$ cat src/rtl/booth_divider_if.sv
`default_nettype none
// ============================================================================
//  Module   : booth_divider_if
//  Purpose  : Request/result bundle for the sequential signed divider.
//             The master drives a request and reads back status and results.
//             The slave (the divider) samples the request and drives results.
//  Revision : 1.0  initial release
// ============================================================================
interface booth_divider_if #(
    parameter int W = 9
);
    logic             Start;
    logic [2*W-1:0]   Data_A;
    logic [W-1:0]     Data_B;
    logic             Busy;
    logic             Done;
    logic [W-1:0]     Quotient;
    logic [W-1:0]     Remainder;
    logic             Overflow;
    logic             Div_Zero;

    modport master (
        output Start, Data_A, Data_B,
        input  Busy, Done, Quotient, Remainder, Overflow, Div_Zero
    );

    modport slave (
        input  Start, Data_A, Data_B,
        output Busy, Done, Quotient, Remainder, Overflow, Div_Zero
    );
endinterface
`default_nettype wire

$ cat src/rtl/booth_divider.sv
`default_nettype none
// ============================================================================
//  Module   : booth_divider
//  Purpose  : Sequential signed divider, 2W-bit dividend by W-bit divisor.
//             Restoring division on magnitudes (one quotient bit per clock),
//             then a sign-fix step with saturation and divide-by-zero flags.
//  Revision : 1.0  initial release
// ============================================================================
module booth_divider #(
    parameter int W = 9
) (
    input  wire logic        Clk,
    input  wire logic        Reset_n,
    booth_divider_if.slave   bus
);

    typedef enum logic [1:0] {
        S_IDLE = 2'd0,
        S_CALC = 2'd1,
        S_FIX  = 2'd2,
        S_DONE = 2'd3
    } state_t;

    localparam int              CW          = $clog2(2*W);
    localparam logic [CW-1:0]   c_LAST_ITER = CW'(2*W-1);
    // Largest magnitudes a W-bit signed quotient can carry, per sign.
    localparam logic [2*W-1:0]  c_QPOS_LIM  = (2*W)'((1 << (W-1)) - 1);
    localparam logic [2*W-1:0]  c_QNEG_LIM  = (2*W)'(1 << (W-1));
    localparam logic [W-1:0]    c_SAT_POS   = {1'b0, {(W-1){1'b1}}};
    localparam logic [W-1:0]    c_SAT_NEG   = {1'b1, {(W-1){1'b0}}};

    state_t           r_state;
    logic [CW-1:0]    r_cnt;
    logic             r_sa;
    logic             r_sb;
    logic             r_dz;
    logic [2*W-1:0]   r_quo;
    logic [W-1:0]     r_rem;
    logic [W-1:0]     r_bmag;
    logic             r_busy;
    logic             r_done;
    logic [W-1:0]     r_q;
    logic [W-1:0]     r_r;
    logic             r_ovf;
    logic             r_divz;

    logic [2*W-1:0]   w_amag;
    logic [W-1:0]     w_bmag;
    logic [W:0]       w_rem_sh;
    logic [W:0]       w_trial;
    logic             w_qneg;
    logic             w_ovf;
    logic [W-1:0]     w_q_signed;
    logic [W-1:0]     w_r_signed;

    // Operand magnitudes; the most negative values map onto their unsigned
    // magnitude, which still fits the same width.
    assign w_amag = bus.Data_A[2*W-1] ? (~bus.Data_A + 1'b1) : bus.Data_A;
    assign w_bmag = bus.Data_B[W-1]   ? (~bus.Data_B + 1'b1) : bus.Data_B;

    // One restoring step: the partial remainder is always below |B|, so after
    // the shift it is below 2|B| and a W+1 bit difference keeps a valid sign.
    assign w_rem_sh = {r_rem, r_quo[2*W-1]};
    assign w_trial  = w_rem_sh - {1'b0, r_bmag};

    // Sign application and range check of the unsigned quotient.
    assign w_qneg     = r_sa ^ r_sb;
    assign w_ovf      = w_qneg ? (r_quo > c_QNEG_LIM) : (r_quo > c_QPOS_LIM);
    assign w_q_signed = w_qneg ? (~r_quo[W-1:0] + 1'b1) : r_quo[W-1:0];
    assign w_r_signed = r_sa   ? (~r_rem + 1'b1)        : r_rem;

    // Control FSM, iteration datapath and registered result outputs.
    always_ff @(posedge Clk or negedge Reset_n) begin
        if (!Reset_n) begin
            r_state <= S_IDLE;
            r_cnt   <= '0;
            r_sa    <= 1'b0;
            r_sb    <= 1'b0;
            r_dz    <= 1'b0;
            r_quo   <= '0;
            r_rem   <= '0;
            r_bmag  <= '0;
            r_busy  <= 1'b0;
            r_done  <= 1'b0;
            r_q     <= '0;
            r_r     <= '0;
            r_ovf   <= 1'b0;
            r_divz  <= 1'b0;
        end else begin
            case (r_state)
                S_IDLE: begin
                    r_done <= 1'b0;
                    if (bus.Start) begin
                        r_sa    <= bus.Data_A[2*W-1];
                        r_sb    <= bus.Data_B[W-1];
                        r_quo   <= w_amag;
                        r_bmag  <= w_bmag;
                        r_rem   <= '0;
                        r_cnt   <= '0;
                        r_busy  <= 1'b1;
                        r_dz    <= (bus.Data_B == '0);
                        r_state <= (bus.Data_B == '0) ? S_FIX : S_CALC;
                    end
                end
                S_CALC: begin
                    if (!w_trial[W]) begin
                        r_rem <= w_trial[W-1:0];
                        r_quo <= {r_quo[2*W-2:0], 1'b1};
                    end else begin
                        r_rem <= w_rem_sh[W-1:0];
                        r_quo <= {r_quo[2*W-2:0], 1'b0};
                    end
                    r_cnt <= r_cnt + 1'b1;
                    if (r_cnt == c_LAST_ITER) begin
                        r_state <= S_FIX;
                    end
                end
                S_FIX: begin
                    if (r_dz) begin
                        r_q    <= '0;
                        r_r    <= '0;
                        r_ovf  <= 1'b0;
                        r_divz <= 1'b1;
                    end else if (w_ovf) begin
                        r_q    <= w_qneg ? c_SAT_NEG : c_SAT_POS;
                        r_r    <= '0;
                        r_ovf  <= 1'b1;
                        r_divz <= 1'b0;
                    end else begin
                        r_q    <= w_q_signed;
                        r_r    <= w_r_signed;
                        r_ovf  <= 1'b0;
                        r_divz <= 1'b0;
                    end
                    r_state <= S_DONE;
                end
                S_DONE: begin
                    r_done  <= 1'b1;
                    r_busy  <= 1'b0;
                    r_state <= S_IDLE;
                end
                default: begin
                    r_state <= S_IDLE;
                end
            endcase
        end
    end

    assign bus.Busy      = r_busy;
    assign bus.Done      = r_done;
    assign bus.Quotient  = r_q;
    assign bus.Remainder = r_r;
    assign bus.Overflow  = r_ovf;
    assign bus.Div_Zero  = r_divz;

endmodule
`default_nettype wire

$ cat src/flat_wrapper.sv
// flat-port wrapper written by rule: the top's interface ports become plain ports
module booth_divider_flat 
#(
    parameter int W = 9
)
  (Clk, Reset_n, bus_Start, bus_Data_A, bus_Data_B, bus_Busy, bus_Done, bus_Quotient, bus_Remainder, bus_Overflow, bus_Div_Zero);
  booth_divider_if #(.W(W)) bus_i ();
  input  wire logic Clk;
  input  wire logic Reset_n;
  input wire logic [$bits(bus_i.Start)-1:0] bus_Start;
  input wire logic [$bits(bus_i.Data_A)-1:0] bus_Data_A;
  input wire logic [$bits(bus_i.Data_B)-1:0] bus_Data_B;
  output wire logic [$bits(bus_i.Busy)-1:0] bus_Busy;
  output wire logic [$bits(bus_i.Done)-1:0] bus_Done;
  output wire logic [$bits(bus_i.Quotient)-1:0] bus_Quotient;
  output wire logic [$bits(bus_i.Remainder)-1:0] bus_Remainder;
  output wire logic [$bits(bus_i.Overflow)-1:0] bus_Overflow;
  output wire logic [$bits(bus_i.Div_Zero)-1:0] bus_Div_Zero;
  assign bus_i.Start = bus_Start;
  assign bus_i.Data_A = bus_Data_A;
  assign bus_i.Data_B = bus_Data_B;
  assign bus_Busy = bus_i.Busy;
  assign bus_Done = bus_i.Done;
  assign bus_Quotient = bus_i.Quotient;
  assign bus_Remainder = bus_i.Remainder;
  assign bus_Overflow = bus_i.Overflow;
  assign bus_Div_Zero = bus_i.Div_Zero;
  booth_divider #(.W(W)) u_core (.Clk(Clk), .Reset_n(Reset_n), .bus(bus_i));
endmodule
$ cat config.mk
export PLATFORM = asap7
export DESIGN_NAME = booth_divider_flat
export DESIGN_NICKNAME = d
export VERILOG_FILES = /design/src/rtl/booth_divider_if.sv /design/src/rtl/booth_divider.sv /design/src/flat_wrapper.sv
export SDC_FILE = /design/constraint.sdc
export NUM_CORES = 1
export LEC_CHECK = 0
export ABC_AREA = 1
export BUFFER_PORTS_ARGS = -buffer_cell BUFx2_ASAP7_75t_R
export CAP_MARGIN = 10
export CORE_UTILIZATION = 30
export CORNER = TC
export CTS_CLUSTER_DIAMETER = 15
export DETAILED_ROUTE_END_ITERATION = 10
export GPL_ROUTABILITY_DRIVEN = 0
export PLACE_DENSITY = 0.52
export SLEW_MARGIN = 30
export SYNTH_ARGS = -nofsm -noshare
export SYNTH_HDL_FRONTEND = slang
export SYNTH_SLANG_ARGS = --single-unit
$ cat constraint.sdc
# times in ps, capacitances in fF
create_clock -name Clk -period 390 [get_ports Clk]
set_input_delay 78 -clock Clk [delete_from_list [all_inputs] [get_ports Clk]]
set_output_delay 78 -clock Clk [all_outputs]
set_load 2 [all_outputs]
# Yosys cells after proc, flatten, opt, wreduce, memory -nomap -nowiden
# Cells that the tools add are included.
[word_totals]
regBits = 68
inputBits = 30
output_inout_bits = 22
wordCells = 69
[op_classes]
n_addsub = 6
magnitude_cmp = 2
eq_ne = 6
muxes = 28
bitwise_logic = 5
n_reduce_logical = 8
[ops]
columns = ["op", "n"]
rows = [
  ["9-bit two-way mux", 10],
  ["18-bit two-way mux", 2],
  ["18-bit one-hot mux with 2 select lines", 1],
  ["9-bit by 1-bit adder with 9-bit output (second input constant)", 3],
  ["9-bit NOT", 3],
  ["18-bit by 1-bit adder with 18-bit output (second input constant)", 1],
  ["18-bit by 8-bit greater-than comparator with 1-bit output (second input constant)", 1],
  ["18-bit by 9-bit greater-than comparator with 1-bit output (second input constant)", 1],
  ["18-bit NOT", 1],
  ["9-bit one-hot mux with 2 select lines", 1],
  ["5-bit one-hot mux with 2 select lines", 1],
  ["10-bit by 9-bit subtractor with 10-bit output", 1],
  ["9-bit logical NOT", 1],
  ["2-bit one-hot mux with 4 select lines", 1],
  ["2-bit AND reduction", 4],
  ["1-bit two-way mux", 6],
  ["2-bit two-way mux", 3],
  ["5-bit by 1-bit adder with 5-bit output (second input constant)", 1],
  ["5-bit equality test (second input constant)", 1],
  ["5-bit two-way mux", 1],
  ["2-bit equality test (second input constant)", 2],
  ["1-bit one-hot mux with 2 select lines", 2],
  ["2-bit nonzero test", 2],
  ["2-bit by 1-bit equality test with 1-bit output (second input constant)", 1],
  ["4 further kinds", 4],
]

# Logic depth before layout (Yosys ltp)
# Gate-level depths: netlist of run 1.
[logic_depth]
ltp_word = 5
depth_mapped = 11
depth_no_buf = 11

# Worst setup path before layout of run 1
# OpenSTA, ideal clock, no wires.
[synth_path]
kind = "reg2reg"
from = "register u_core.r_quo[17]"
to = "register u_core.r_rem[6]"
setup_time_ps = 24.0
t_arrival_ps = 282.1
required_ps = 366.0
path_slack_ps = 83.9
path_stages_with_launch = 12
n_path_buf = 0
synth_period_minus_slack_ps = 306.1
path_cell_list = "DFFASRHQNx1 INVx1 NOR2x1 INVx1 FAx1 NOR2x1 OAI21x1 INVx1 AO21x1 XOR2x2 NOR2x1 OAI21x1"
[synth_between]
elab_chain_cells = 3
[synth_rtl]
columns = ["element", "line", "rtl"]
rows = [
  ["from (decl)", "booth_divider.sv:37", "logic [2*W-1:0] r_quo;"],
  ["from (signal assigned)", "booth_divider.sv:96", "r_quo <= w_amag;"],
  ["from (signal assigned)", "booth_divider.sv:108", "r_quo <= {r_quo[2*W-2:0], 1'b1};"],
  ["from (signal assigned)", "booth_divider.sv:111", "r_quo <= {r_quo[2*W-2:0], 1'b0};"],
  ["10-bit by 9-bit subtractor with 10-bit output", "booth_divider.sv:64", "assign w_trial = w_rem_sh - {1'b0, r_bmag};"],
  ["9-bit two-way mux", "booth_divider.sv:106", "if (!w_trial[W]) begin"],
  ["9-bit one-hot mux with 2 select lines", "booth_divider.sv:90", "case (r_state)"],
  ["to (signal assigned)", "booth_divider.sv:107", "r_rem <= w_trial[W-1:0];"],
  ["to (signal assigned)", "booth_divider.sv:110", "r_rem <= w_rem_sh[W-1:0];"],
  ["to (decl)", "booth_divider.sv:38", "logic [W-1:0] r_rem;"],
]
# No other way between the ends.
# A chain may end at the register's enable or synchronous reset.

# Final worst setup path of run 1
# Ends and elaborated chain as after synthesis.

==> results of run 1 <==
[layer usage]
layer | part of all wire [%] | vias up
M7 | 0 | -
M6 | 0 | 0
M5 | 3.1 | 0
M4 | 4.8 | 38
M3 | 48 | 148
M2 | 44 | 2603
M1 | - | 1895
[flip-flops by register name (all words and copies together), names as in the netlist, 2 cells and up]
register / count
u_core.r_rem: 9
u_core.r_quo: 18
u_core.bus.Remainder: 9
u_core.r_cnt: 5
u_core.r_state: 2
u_core.bus.Quotient: 9
u_core.r_bmag: 9
[synthesized netlist by cell type, drive strengths merged]
| cell type | number | area share (%) |
|---|---|---|
| AND2 | 8 | 0.99 |
| AND3 | 20 | 2.5 |
| AND4 | 4 | 0.58 |
| AO21 | 60 | 7.5 |
| AO32 | 4 | 0.66 |
| AOI21 | 20 | 3.3 |
| AOI22 | 2 | 0.41 |
| BUF | 21 | 2.4 |
| DFFASRHQN | 68 | 37 |
| FA | 1 | 0.29 |
| INV | 89 | 5.8 |
| MAJ | 2 | 0.37 |
| NAND2 | 44 | 5.6 |
| NAND3 | 3 | 0.68 |
| NOR2 | 57 | 7.2 |
| NOR3 | 1 | 0.23 |
| OA21 | 10 | 1.4 |
| OAI21 | 53 | 8.8 |
| OAI22 | 12 | 2.5 |
| OR3 | 7 | 0.87 |
| OR4 | 1 | 0.14 |
| TIEHI | 1 | 0.062 |
| XNOR2 | 10 | 2.3 |
| XOR2 | 39 | 8.9 |
[critical path, cell delays in order, from the launching register on]
cell and delay (ps):
DFFASRHQNx1 68, INVx1 23, NOR2x1 19, INVx1 16, FAx1 35, NOR2x1 24, OAI21x1 23, INVx1 11
AO21x1 23, XOR2x2 33, NOR2x1 13, OAI21x1 15
[stage by stage]
stage | worst slack [ps] | hold slack (ps) | total power [mW] | cells
after floorplan | 83.87 | 54.75 | 1.345 | 604
after global placement | 71.38 | 57.70 | 1.441 | 757
after detailed placement | 67.77 | 56.72 | 1.448 | 757
after CTS | 68.46 | 35.33 | 1.595 | 772
after global routing | 54.40 | 33.56 | 1.661 | 772
final | 70.39 | 34.31 | 1.583 | 772
[cells in the final DEF, fill, tap and decap left out, drive strengths merged]
| master | n |
|---|---|
| OA21 | 10 |
| AND3 | 20 |
| AOI22 | 2 |
| XNOR2 | 10 |
| XOR2 | 39 |
| OAI21 | 53 |
| MAJ | 2 |
| NOR3 | 1 |
| NOR2 | 57 |
| INV | 92 |
| OAI22 | 12 |
| AND4 | 4 |
| AND2 | 8 |
| BUF | 74 |
| AO21 | 60 |
| FA | 1 |
| OR3 | 7 |
| DFFASRHQN | 68 |
| NAND3 | 3 |
| AOI21 | 20 |
| OR4 | 1 |
| TIEHI | 68 |
| NAND2 | 44 |
| AO32 | 4 |
[power by group through the flow]
stage	Combinational [mW]	Sequential [mW]	Clock, mW
finish	1.03	0.402	0.148
global route	1.09	0.410	0.158
CTS	1.04	0.403	0.151
detailed placement	1.04	0.409	0
global placement	1.03	0.408	0
floorplan	0.961	0.384	0
[how the worst min path moves through the flow]
stage               slack [ps]                      to              startpoint  depth (start not counted)
floorplan                   55  u_core.bus.Quotient[8]  u_core.bus.Quotient[8]                          1
global placement            58  u_core.bus.Quotient[8]  u_core.bus.Quotient[8]                          1
detailed placement          57  u_core.bus.Quotient[8]  u_core.bus.Quotient[8]                          1
CTS                         35  u_core.bus.Quotient[7]                 Reset_n                          2
global route                34  u_core.bus.Quotient[6]                 Reset_n                          2
finish                      34  u_core.bus.Quotient[7]                 Reset_n                          2
[layout make-up]
type	count	area share, %
Sequential cell	68	31.67
Tie cell	68	3.655
Tap cell	112	4.013
Clock buffer	12	1.809
Clock inverter	3	0.2866
Timing Repair Buffer	62	5.822
Inverter	89	4.998
Multi-Input combinational cell	358	47.74
[logic make-up after synthesis]
| family | after synthesis | share of synthesized area (%) |
|---|---|---|
| AOI/OAI and AO/OA | 161 | 24.55 |
| xor gates and xnor gates | 49 | 11.18 |
| adders and majority gates | 3 | 0.6624 |
| buffers and inverters | 110 | 8.176 |
| DFF | 68 | 36.60 |
| other | 1 | 0.06210 |
| and+or+nand+nor | 145 | 18.77 |
==> results.sh, run 1 <==
export IMPL_layout_drive_gt1_share_pct=23.33
export IMPL_vias=4684
export IMPL_drv_slew=0
export IMPL_hpwl_um=1049
export IMPL_grtUsagem2_pct=13.64
export IMPL_cts_sinks=68
export IMPL_dieWidth_um=17.32
export IMPL_drt_iter0_markers=75
export IMPL_cts_tree="done"
export IMPL_clock_power_share_pct=9.3
export IMPL_synth_distinct_cells=33
export IMPL_grt_max_degree=69
export IMPL_ff2ff_path_depth=11
export IMPL_rows=56
export IMPL_p_leak_nw=51.01
export IMPL_r2r_end="u_core.r_rem[6]"
export IMPL_grt_util_m4_pct=1.336
export IMPL_ctsResizeCount=0
export IMPL_m2_length_um=594
export IMPL_die_area_um2=300.1
export IMPL_wl_m3_um=641
export IMPL_register_area_um2=25.78
export IMPL_ys_seq_area_share_pct=36.60
export IMPL_power_switching_uw=737.9
export IMPL_crit_end="u_core.r_rem[6]"
export IMPL_die_h_um=17.32
export IMPL_cell_internal_pwr_uw=845.1
export IMPL_slew_headroom_pct=52.67
export IMPL_finalHoldViolCount=0
export IMPL_cts_hold_buf=0
export IMPL_comb_power_share_pct=65.2
export IMPL_max_freq_ghz=3.129
export IMPL_clockBufferDepth=2
export IMPL_drc_errors=0
export IMPL_pwr_share_seq_pct=25.4
export IMPL_crit_type="flip-flop to flip-flop"
export IMPL_min_path_type="input port to asynchronous set/reset pin"
export IMPL_utilization_pct=35.22
export IMPL_dr_pass1_iters=3
export IMPL_multi_input_area_um2=38.86
export IMPL_grt_pass1_wl_um=2237
export IMPL_m4_length_um=64
export IMPL_clk_pin_slew_worst_paths_ps=24
export IMPL_io_pins=52
export IMPL_grt_busiest_layer="M2"
export IMPL_status="finished, final reports clean"
export IMPL_finalNetCount=687
export IMPL_ctsHtreeMaxLevel=3
export IMPL_grt_pass1_vias=4650
export IMPL_rsz0062_at_grt="false"
export IMPL_placedInstanceArea_um2=79.68
export IMPL_clock_latency_ps=64
export IMPL_use_m3_pct=11.00
export IMPL_fin_tns_setup_ps=0
export IMPL_overflow=0
export IMPL_period_minus_slack_ps=319.6
export IMPL_n_antenna_cell=0
export IMPL_fillCellCount=1166
export IMPL_timing_final_crit_share_pct=81.95
export IMPL_drtAntennaViolNets=0
export IMPL_crit_path_end_kind="flip-flop"
export IMPL_switching_share_pct=46.61
export IMPL_r2r_setup_slack_ps=70
export IMPL_power_density_nw_per_um2=19450
export IMPL_vias_per_cell=6.067
export IMPL_finalSetupViolCount=0
export IMPL_cp_start_kind="flip-flop"
export IMPL_crit_start="u_core.r_quo[17]"
export IMPL_r2r_start="u_core.r_quo[17]"
export IMPL_synth_cells=537
export IMPL_worst_ep_arrival_time_ps=365
export IMPL_io_buffers=51
export IMPL_cts_root_buf="BUFx4"
export IMPL_syn_to_final_growth_pct=15.55
export IMPL_grt_use_total_pct=5.703
export IMPL_irDropWorstVdd_mv=5.133
export IMPL_synth_area_per_cell_um2=0.1312
export IMPL_maxCapViolations=0
export IMPL_cts_buffers=9
export IMPL_ys_ff_latch=68
export IMPL_wl_um=1344
export IMPL_cts_setup_buffers=0
export IMPL_syn_cell_area_um2=70.44
export IMPL_worstMarginPinSlew_ps=151.5
export IMPL_ys_warnings_count=1
export IMPL_coreArea_um2=231.1
export IMPL_required_ps=435
export IMPL_start_util_pct=30.48
export IMPL_critPathMaxFanout=3
export IMPL_final_area_um2=81.39
export IMPL_wl_per_cell_um=1.741
export IMPL_final_setup_skew_ps=4.176
Note: power is estimated with default switching activity, not from simulation.
==> inputs of run 2 (changes only) <==
clock period = 300 ps   (was 390 ps; I/O delays follow)
==> results.sh, run 2 (synthesized netlist as in run 1, its figures left out) <==
export IMPL_whs_ps=8.972
export IMPL_status="finished, final reports clean"
export IMPL_ff2ff_path_depth=9
export IMPL_timing_final_crit_share_pct=97.80
export IMPL_crit_type="flip-flop to flip-flop"
export IMPL_cell_internal_pwr_mw=1.203
export IMPL_p_leak_nw=56.00
export IMPL_drv_slew=0
export IMPL_cpLargestDelayFamily="flip-flops"
export IMPL_pwr_share_seq_pct=22.5
export IMPL_power_switching_uw=989.8
export IMPL_cts_hold_buf=0
export IMPL_dieWidth_um=17.32
export IMPL_final_common_cell="INVx1"
export IMPL_comb_power_share_pct=68.2
export IMPL_power_density_nw_per_um2=25780
export IMPL_grt_max_degree=32
export IMPL_register_area_um2=25.78
export IMPL_critPathMaxFanout=8
export IMPL_syn_to_final_growth_pct=20.76
export IMPL_drc_errors=0
export IMPL_drt_iter0_markers=59
export IMPL_crit_top_cell="NOR2x1"
export IMPL_worst_ep_arrival_time_ps=338
export IMPL_r2r_setup_slack_ps=7
export IMPL_clock_latency_ps=63
export IMPL_required_ps=345
export IMPL_grt_use_total_pct=5.754
export IMPL_hpwl_um=1101
export IMPL_largest_register="u_core.r_quo"
export IMPL_overflow=0
export IMPL_wl_um=1386
export IMPL_vias_per_cell=6.006
export IMPL_die_area_um2=300.1
export IMPL_rows=56
export IMPL_coreArea_um2=231.1
export IMPL_cts_root_buf="BUFx4"
export IMPL_clockBufferDepth=2
export IMPL_crit_start="u_core.r_rem[6]"
export IMPL_switching_share_pct=45.13
export IMPL_n_antenna_cell=0
export IMPL_drtAntennaViolNets=0
export IMPL_io_pins=52
export IMPL_layout_common_cells="82 x INVx1, 68 x DFFASRHQNx1, 68 x TIEHIx1"
export IMPL_ctsHtreeMaxLevel=3
export IMPL_cp_start_kind="flip-flop"
export IMPL_worst_path_largest_cell_delay_ps=74
export IMPL_clk_pin_slew_worst_paths_ps=22
export IMPL_worstMarginPinSlew_ps=120.7
export IMPL_finalSetupViolCount=0
export IMPL_start_util_pct=30.48
export IMPL_cts_sinks=68
export IMPL_placedInstanceArea_um2=82.29
export IMPL_maxCapViolations=0
export IMPL_path_buf_inv=1
export IMPL_fin_tns_setup_ps=0
export IMPL_vias=4847
export IMPL_cp_cell_sequence="INVx4, NOR2x1, NOR2x1, NAND2x1, OAI21x1, AOI21x1, XOR2x2, NOR2x1, OAI21x1"
export IMPL_clock_power_share_pct=9.4
export IMPL_cts_tree="done"
export IMPL_wl_per_cell_um=1.717
export IMPL_min_path_type="input port to asynchronous set/reset pin"
export IMPL_dr_pass1_iters=3
export IMPL_slew_headroom_pct=62.27
export IMPL_grt_pass1_vias=4849
export IMPL_fillCellCount=1169
export IMPL_cts_buffers=9
export IMPL_finalNetCount=721
export IMPL_crit_cells=9
export IMPL_layout_drive_gt1_share_pct=27.48
export IMPL_final_cells=807
export IMPL_final_setup_skew_ps=4.382
export IMPL_r2r_end="u_core.r_rem[4]"
export IMPL_final_area_um2=85.06
export IMPL_irDropWorstVdd_mv=7.018
export IMPL_largest_register_ffs=18
export IMPL_r2r_start="u_core.r_rem[6]"
export IMPL_max_freq_ghz=3.408
export IMPL_finalHoldViolCount=0
export IMPL_dpl_cell_count=784
export IMPL_period_minus_slack_ps=293.4
export IMPL_rsz0062_at_grt="true"
export IMPL_power_mw=2.193
export IMPL_grt_pass1_wl_um=2263
export IMPL_die_h_um=17.32
export IMPL_io_buffers=51
export IMPL_multi_input_area_um2=39.15
export IMPL_crit_path_end_kind="flip-flop"
export IMPL_worst_path_max_delay_cell="DFFASRHQNx1"
## run 2: changes by cell type in the layout (fill, tap and decap cells not counted), sizes merged
cell,previous run,this run
BUF,74,109
INV,92,91
XOR2,39,40
## run 2: timing repair
| action | in CTS | in global routing |
|---|---|---|
| gates resized for setup | 0 | 2 |
| setup endpoints to repair | 0 | 8 |
| setup buffers | 0 | 6 |
## run 2: metal layers
layer / track usage [%] / vias to the layer above / routed length (µm)
M1: - / 1963 / -
M2: 13.35 / 2693 / 592
M3: 11.48 / 154 / 676
M4: 1.258 / 37 / 70
M5: 2.094 / 0 / 47
M6: 0 / 0 / 0
M7: 0 / - / 0
## run 2: worst register-to-register path, delay by kind of cell (launching register included)
kind | cells | stage delay [ps]
compound gates | 3 | 52
flops | 1 | 74
xor+xnor | 1 | 56
simple gates | 4 | 75
buf+inv | 1 | 19
## run 2: how the worst max path moves through the flow
stage,to,slack [ps]
finish,u_core.r_rem[4],7
global route,u_core.r_rem[8],-5
CTS,u_core.r_rem[1],2
detailed placement,u_core.r_rem[6],3
global placement,u_core.r_rem[6],7
floorplan,u_core.r_rem[6],0.04
## run 2: power groups by stage
stage          clock network (mW)  registers [mW]  logic (mW)
2_1_floorplan                   0           0.500        1.25
3_3_place_gp                    0           0.503        1.46
3_5_place_dp                    0           0.504        1.47
4_1_cts                     0.209           0.497        1.47
5_1_grt                     0.217           0.502        1.58
6_report                    0.205           0.493        1.50
## run 2: stage by stage
| stage | util (%) | worst slack [ps] |
|---|---|---|
| global placement | 35.61 | 6.671 |
| CTS | 36.43 | 1.821 |
| global route | 36.81 | -4.710 |
| detailed placement | 35.61 | 3.138 |
| finish | 36.81 | 6.603 |
| floorplan | - | 0.03572 |
## run 2: area by class of cell
type / instances / area share [%]
multi-input combinational: 359 / 46.02
sequential: 68 / 30.31
timing repair buffer: 95 / 9.308
inverter: 89 / 4.799
tap: 112 / 3.840
tie: 68 / 3.497
clock buffer: 14 / 2.023
clock inverter: 2 / 0.2057
==> inputs of run 3 (changes only) <==
CORE_MARGIN = 0.75   (was default)
==> results.sh, run 3 (synthesized netlist as in run 1, its figures left out) <==
export IMPL_final_area_um2=85.40
export IMPL_die_h_um=16.82
export IMPL_final_setup_skew_ps=4.329
export IMPL_final_cells=813
export IMPL_start_util_pct=30.48
export IMPL_worstMarginPinSlew_ps=110.0
export IMPL_power_switching_mw=1.002
export IMPL_layout_common_cells="81 x INVx1, 68 x DFFASRHQNx1, 68 x TIEHIx1"
export IMPL_worst_path_largest_cell_delay_ps=66
export IMPL_cts_buffers=9
export IMPL_power_density_nw_per_um2=25900
export IMPL_rsz0062_at_grt="true"
export IMPL_timing_final_crit_share_pct=97.49
export IMPL_cp_cell_sequence="INVx2, NOR2x1, INVx2, FAx1, NOR2x1, OAI21x1, INVx1, AO21x1, XOR2x2, NOR2x1, OAI21x1"
export IMPL_wl_per_cell_um=1.697
export IMPL_switching_share_pct=45.28
export IMPL_coreArea_um2=231.1
export IMPL_io_pins=52
export IMPL_crit_end="u_core.r_rem[6]"
export IMPL_min_path_type="input port to asynchronous set/reset pin"
export IMPL_r2r_setup_slack_ps=8
export IMPL_status="finished, final reports clean"
export IMPL_drc_errors=0
export IMPL_maxCapViolations=0
export IMPL_hpwl_um=1104
export IMPL_r2r_start="u_core.r_quo[17]"
export IMPL_cp_start_kind="flip-flop"
export IMPL_cts_hold_buf=0
export IMPL_dieWidth_um=16.82
export IMPL_ctsHtreeMaxLevel=3
export IMPL_dr_pass1_iters=3
export IMPL_vias=4882
export IMPL_layout_drive_gt1_share_pct=28.10
export IMPL_drt_iter0_markers=83
export IMPL_grt_use_total_pct=6.259
export IMPL_worst_ep_arrival_time_ps=338
export IMPL_dpl_cell_count=787
export IMPL_cts_sinks=68
export IMPL_grt_pass1_wl_um=2297
export IMPL_grt_pass1_vias=4845
export IMPL_crit_path_end_kind="flip-flop"
export IMPL_cts_root_buf="BUFx4"
export IMPL_grt_max_degree=29
export IMPL_irDropWorstVdd_mv=6.332
export IMPL_wl_um=1380
export IMPL_largest_register_ffs=18
export IMPL_r2r_end="u_core.r_rem[6]"
export IMPL_clk_pin_slew_worst_paths_ps=25
export IMPL_placedInstanceArea_um2=82.55
export IMPL_pwr_share_seq_pct=22.3
export IMPL_final_common_cell="INVx1"
export IMPL_clockBufferDepth=2
export IMPL_fin_tns_setup_ps=0
export IMPL_die_area_um2=283.0
export IMPL_critPathMaxFanout=3
export IMPL_cell_internal_pwr_mw=1.210
export IMPL_overflow=0
export IMPL_required_ps=346
export IMPL_crit_type="flip-flop to flip-flop"
export IMPL_max_freq_ghz=3.419
export IMPL_period_minus_slack_ps=292.5
export IMPL_slew_headroom_pct=65.64
export IMPL_cts_tree="done"
export IMPL_vias_per_cell=6.005
export IMPL_n_antenna_cell=0
export IMPL_clock_latency_ps=64
export IMPL_worst_path_max_delay_cell="DFFASRHQNx1"
export IMPL_clock_power_share_pct=9.0
export IMPL_crit_top_cell="NOR2x1"
export IMPL_largest_register="u_core.r_quo"
export IMPL_p_leak_nw=56.49
export IMPL_ff2ff_path_depth=11
export IMPL_finalNetCount=727
export IMPL_whs_ps=4.077
export IMPL_drtAntennaViolNets=0
export IMPL_crit_start="u_core.r_quo[17]"
export IMPL_syn_to_final_growth_pct=21.24
export IMPL_power_mw=2.212
export IMPL_drv_slew=0
export IMPL_finalSetupViolCount=0
export IMPL_comb_power_share_pct=68.7
export IMPL_io_buffers=51
export IMPL_rows=56
export IMPL_finalHoldViolCount=0
[run 3: worst min-delay path by stage]
stage | start | to | slack (ps) | cells after the start
final | Reset_n | u_core.r_quo[5] | 4 | 1
after floorplan | Reset_n | u_core.bus.Busy | 39 | 0
after CTS | Reset_n | u_core.r_quo[5] | 5 | 1
after detailed placement | u_core.bus.Quotient[8] | u_core.bus.Quotient[8] | 57 | 1
after global placement | u_core.bus.Remainder[1] | u_core.bus.Remainder[1] | 58 | 1
after global routing | Reset_n | u_core.r_quo[5] | 3 | 1
[run 3: layout make-up]
type | instances | area, µm²
fillers | 1178 | 145.7
multi-input cells | 359 | 39.07
flip-flops and latches | 68 | 25.78
repair buffers | 101 | 8.442
inverters | 89 | 4.097
well taps | 112 | 3.266
tie cells | 68 | 2.974
clock buffers | 12 | 1.400
clock inverters | 4 | 0.3645
[run 3: metal layers]
layer / part of all wire (%) / up-vias / global-route usage (%) / wire length, µm
M6: 0 / 0 / 0 / 0
M2: 42 / 2678 / 14.71 / 581
M7: 0 / - / 0 / 0
M4: 6.0 / 42 / 1.381 / 83
M3: 49 / 186 / 12.39 / 676
M5: 2.8 / 0 / 2.101 / 39
M1: - / 1976 / - / -
[run 3: metrics by stage]
step | worst slack (ps) | utilization [%]
global placement | 6.677 | 35.73
floorplan | 0.03572 | -
detailed placement | 1.298 | 35.73
CTS | 0.3286 | 36.49
finish | 7.541 | 36.96
global route | -5.476 | 36.96
[run 3: timing repair]
item / 4_1_cts / 5_1_grt
setup endpoints to repair: 0 / 10
gates resized for setup: 0 / 3
setup buffers: 0 / 9
[run 3: worst max-delay path, delay by kind of cell (launching register included)]
family          cells  cell delay (ps)
flops               1               66
compound gates      3               59
simple gates        3               49
buf+inv             3               36
xor+xnor            1               34
fa+ha+maj           1               31
[run 3: power by group through the flow]
stage	Clock (mW)	Combinational [mW]	Sequential, mW
floorplan	0	1.25	0.500
global placement	0	1.47	0.504
detailed placement	0	1.48	0.505
CTS	0.202	1.48	0.498
global route	0.211	1.60	0.502
finish	0.198	1.52	0.493
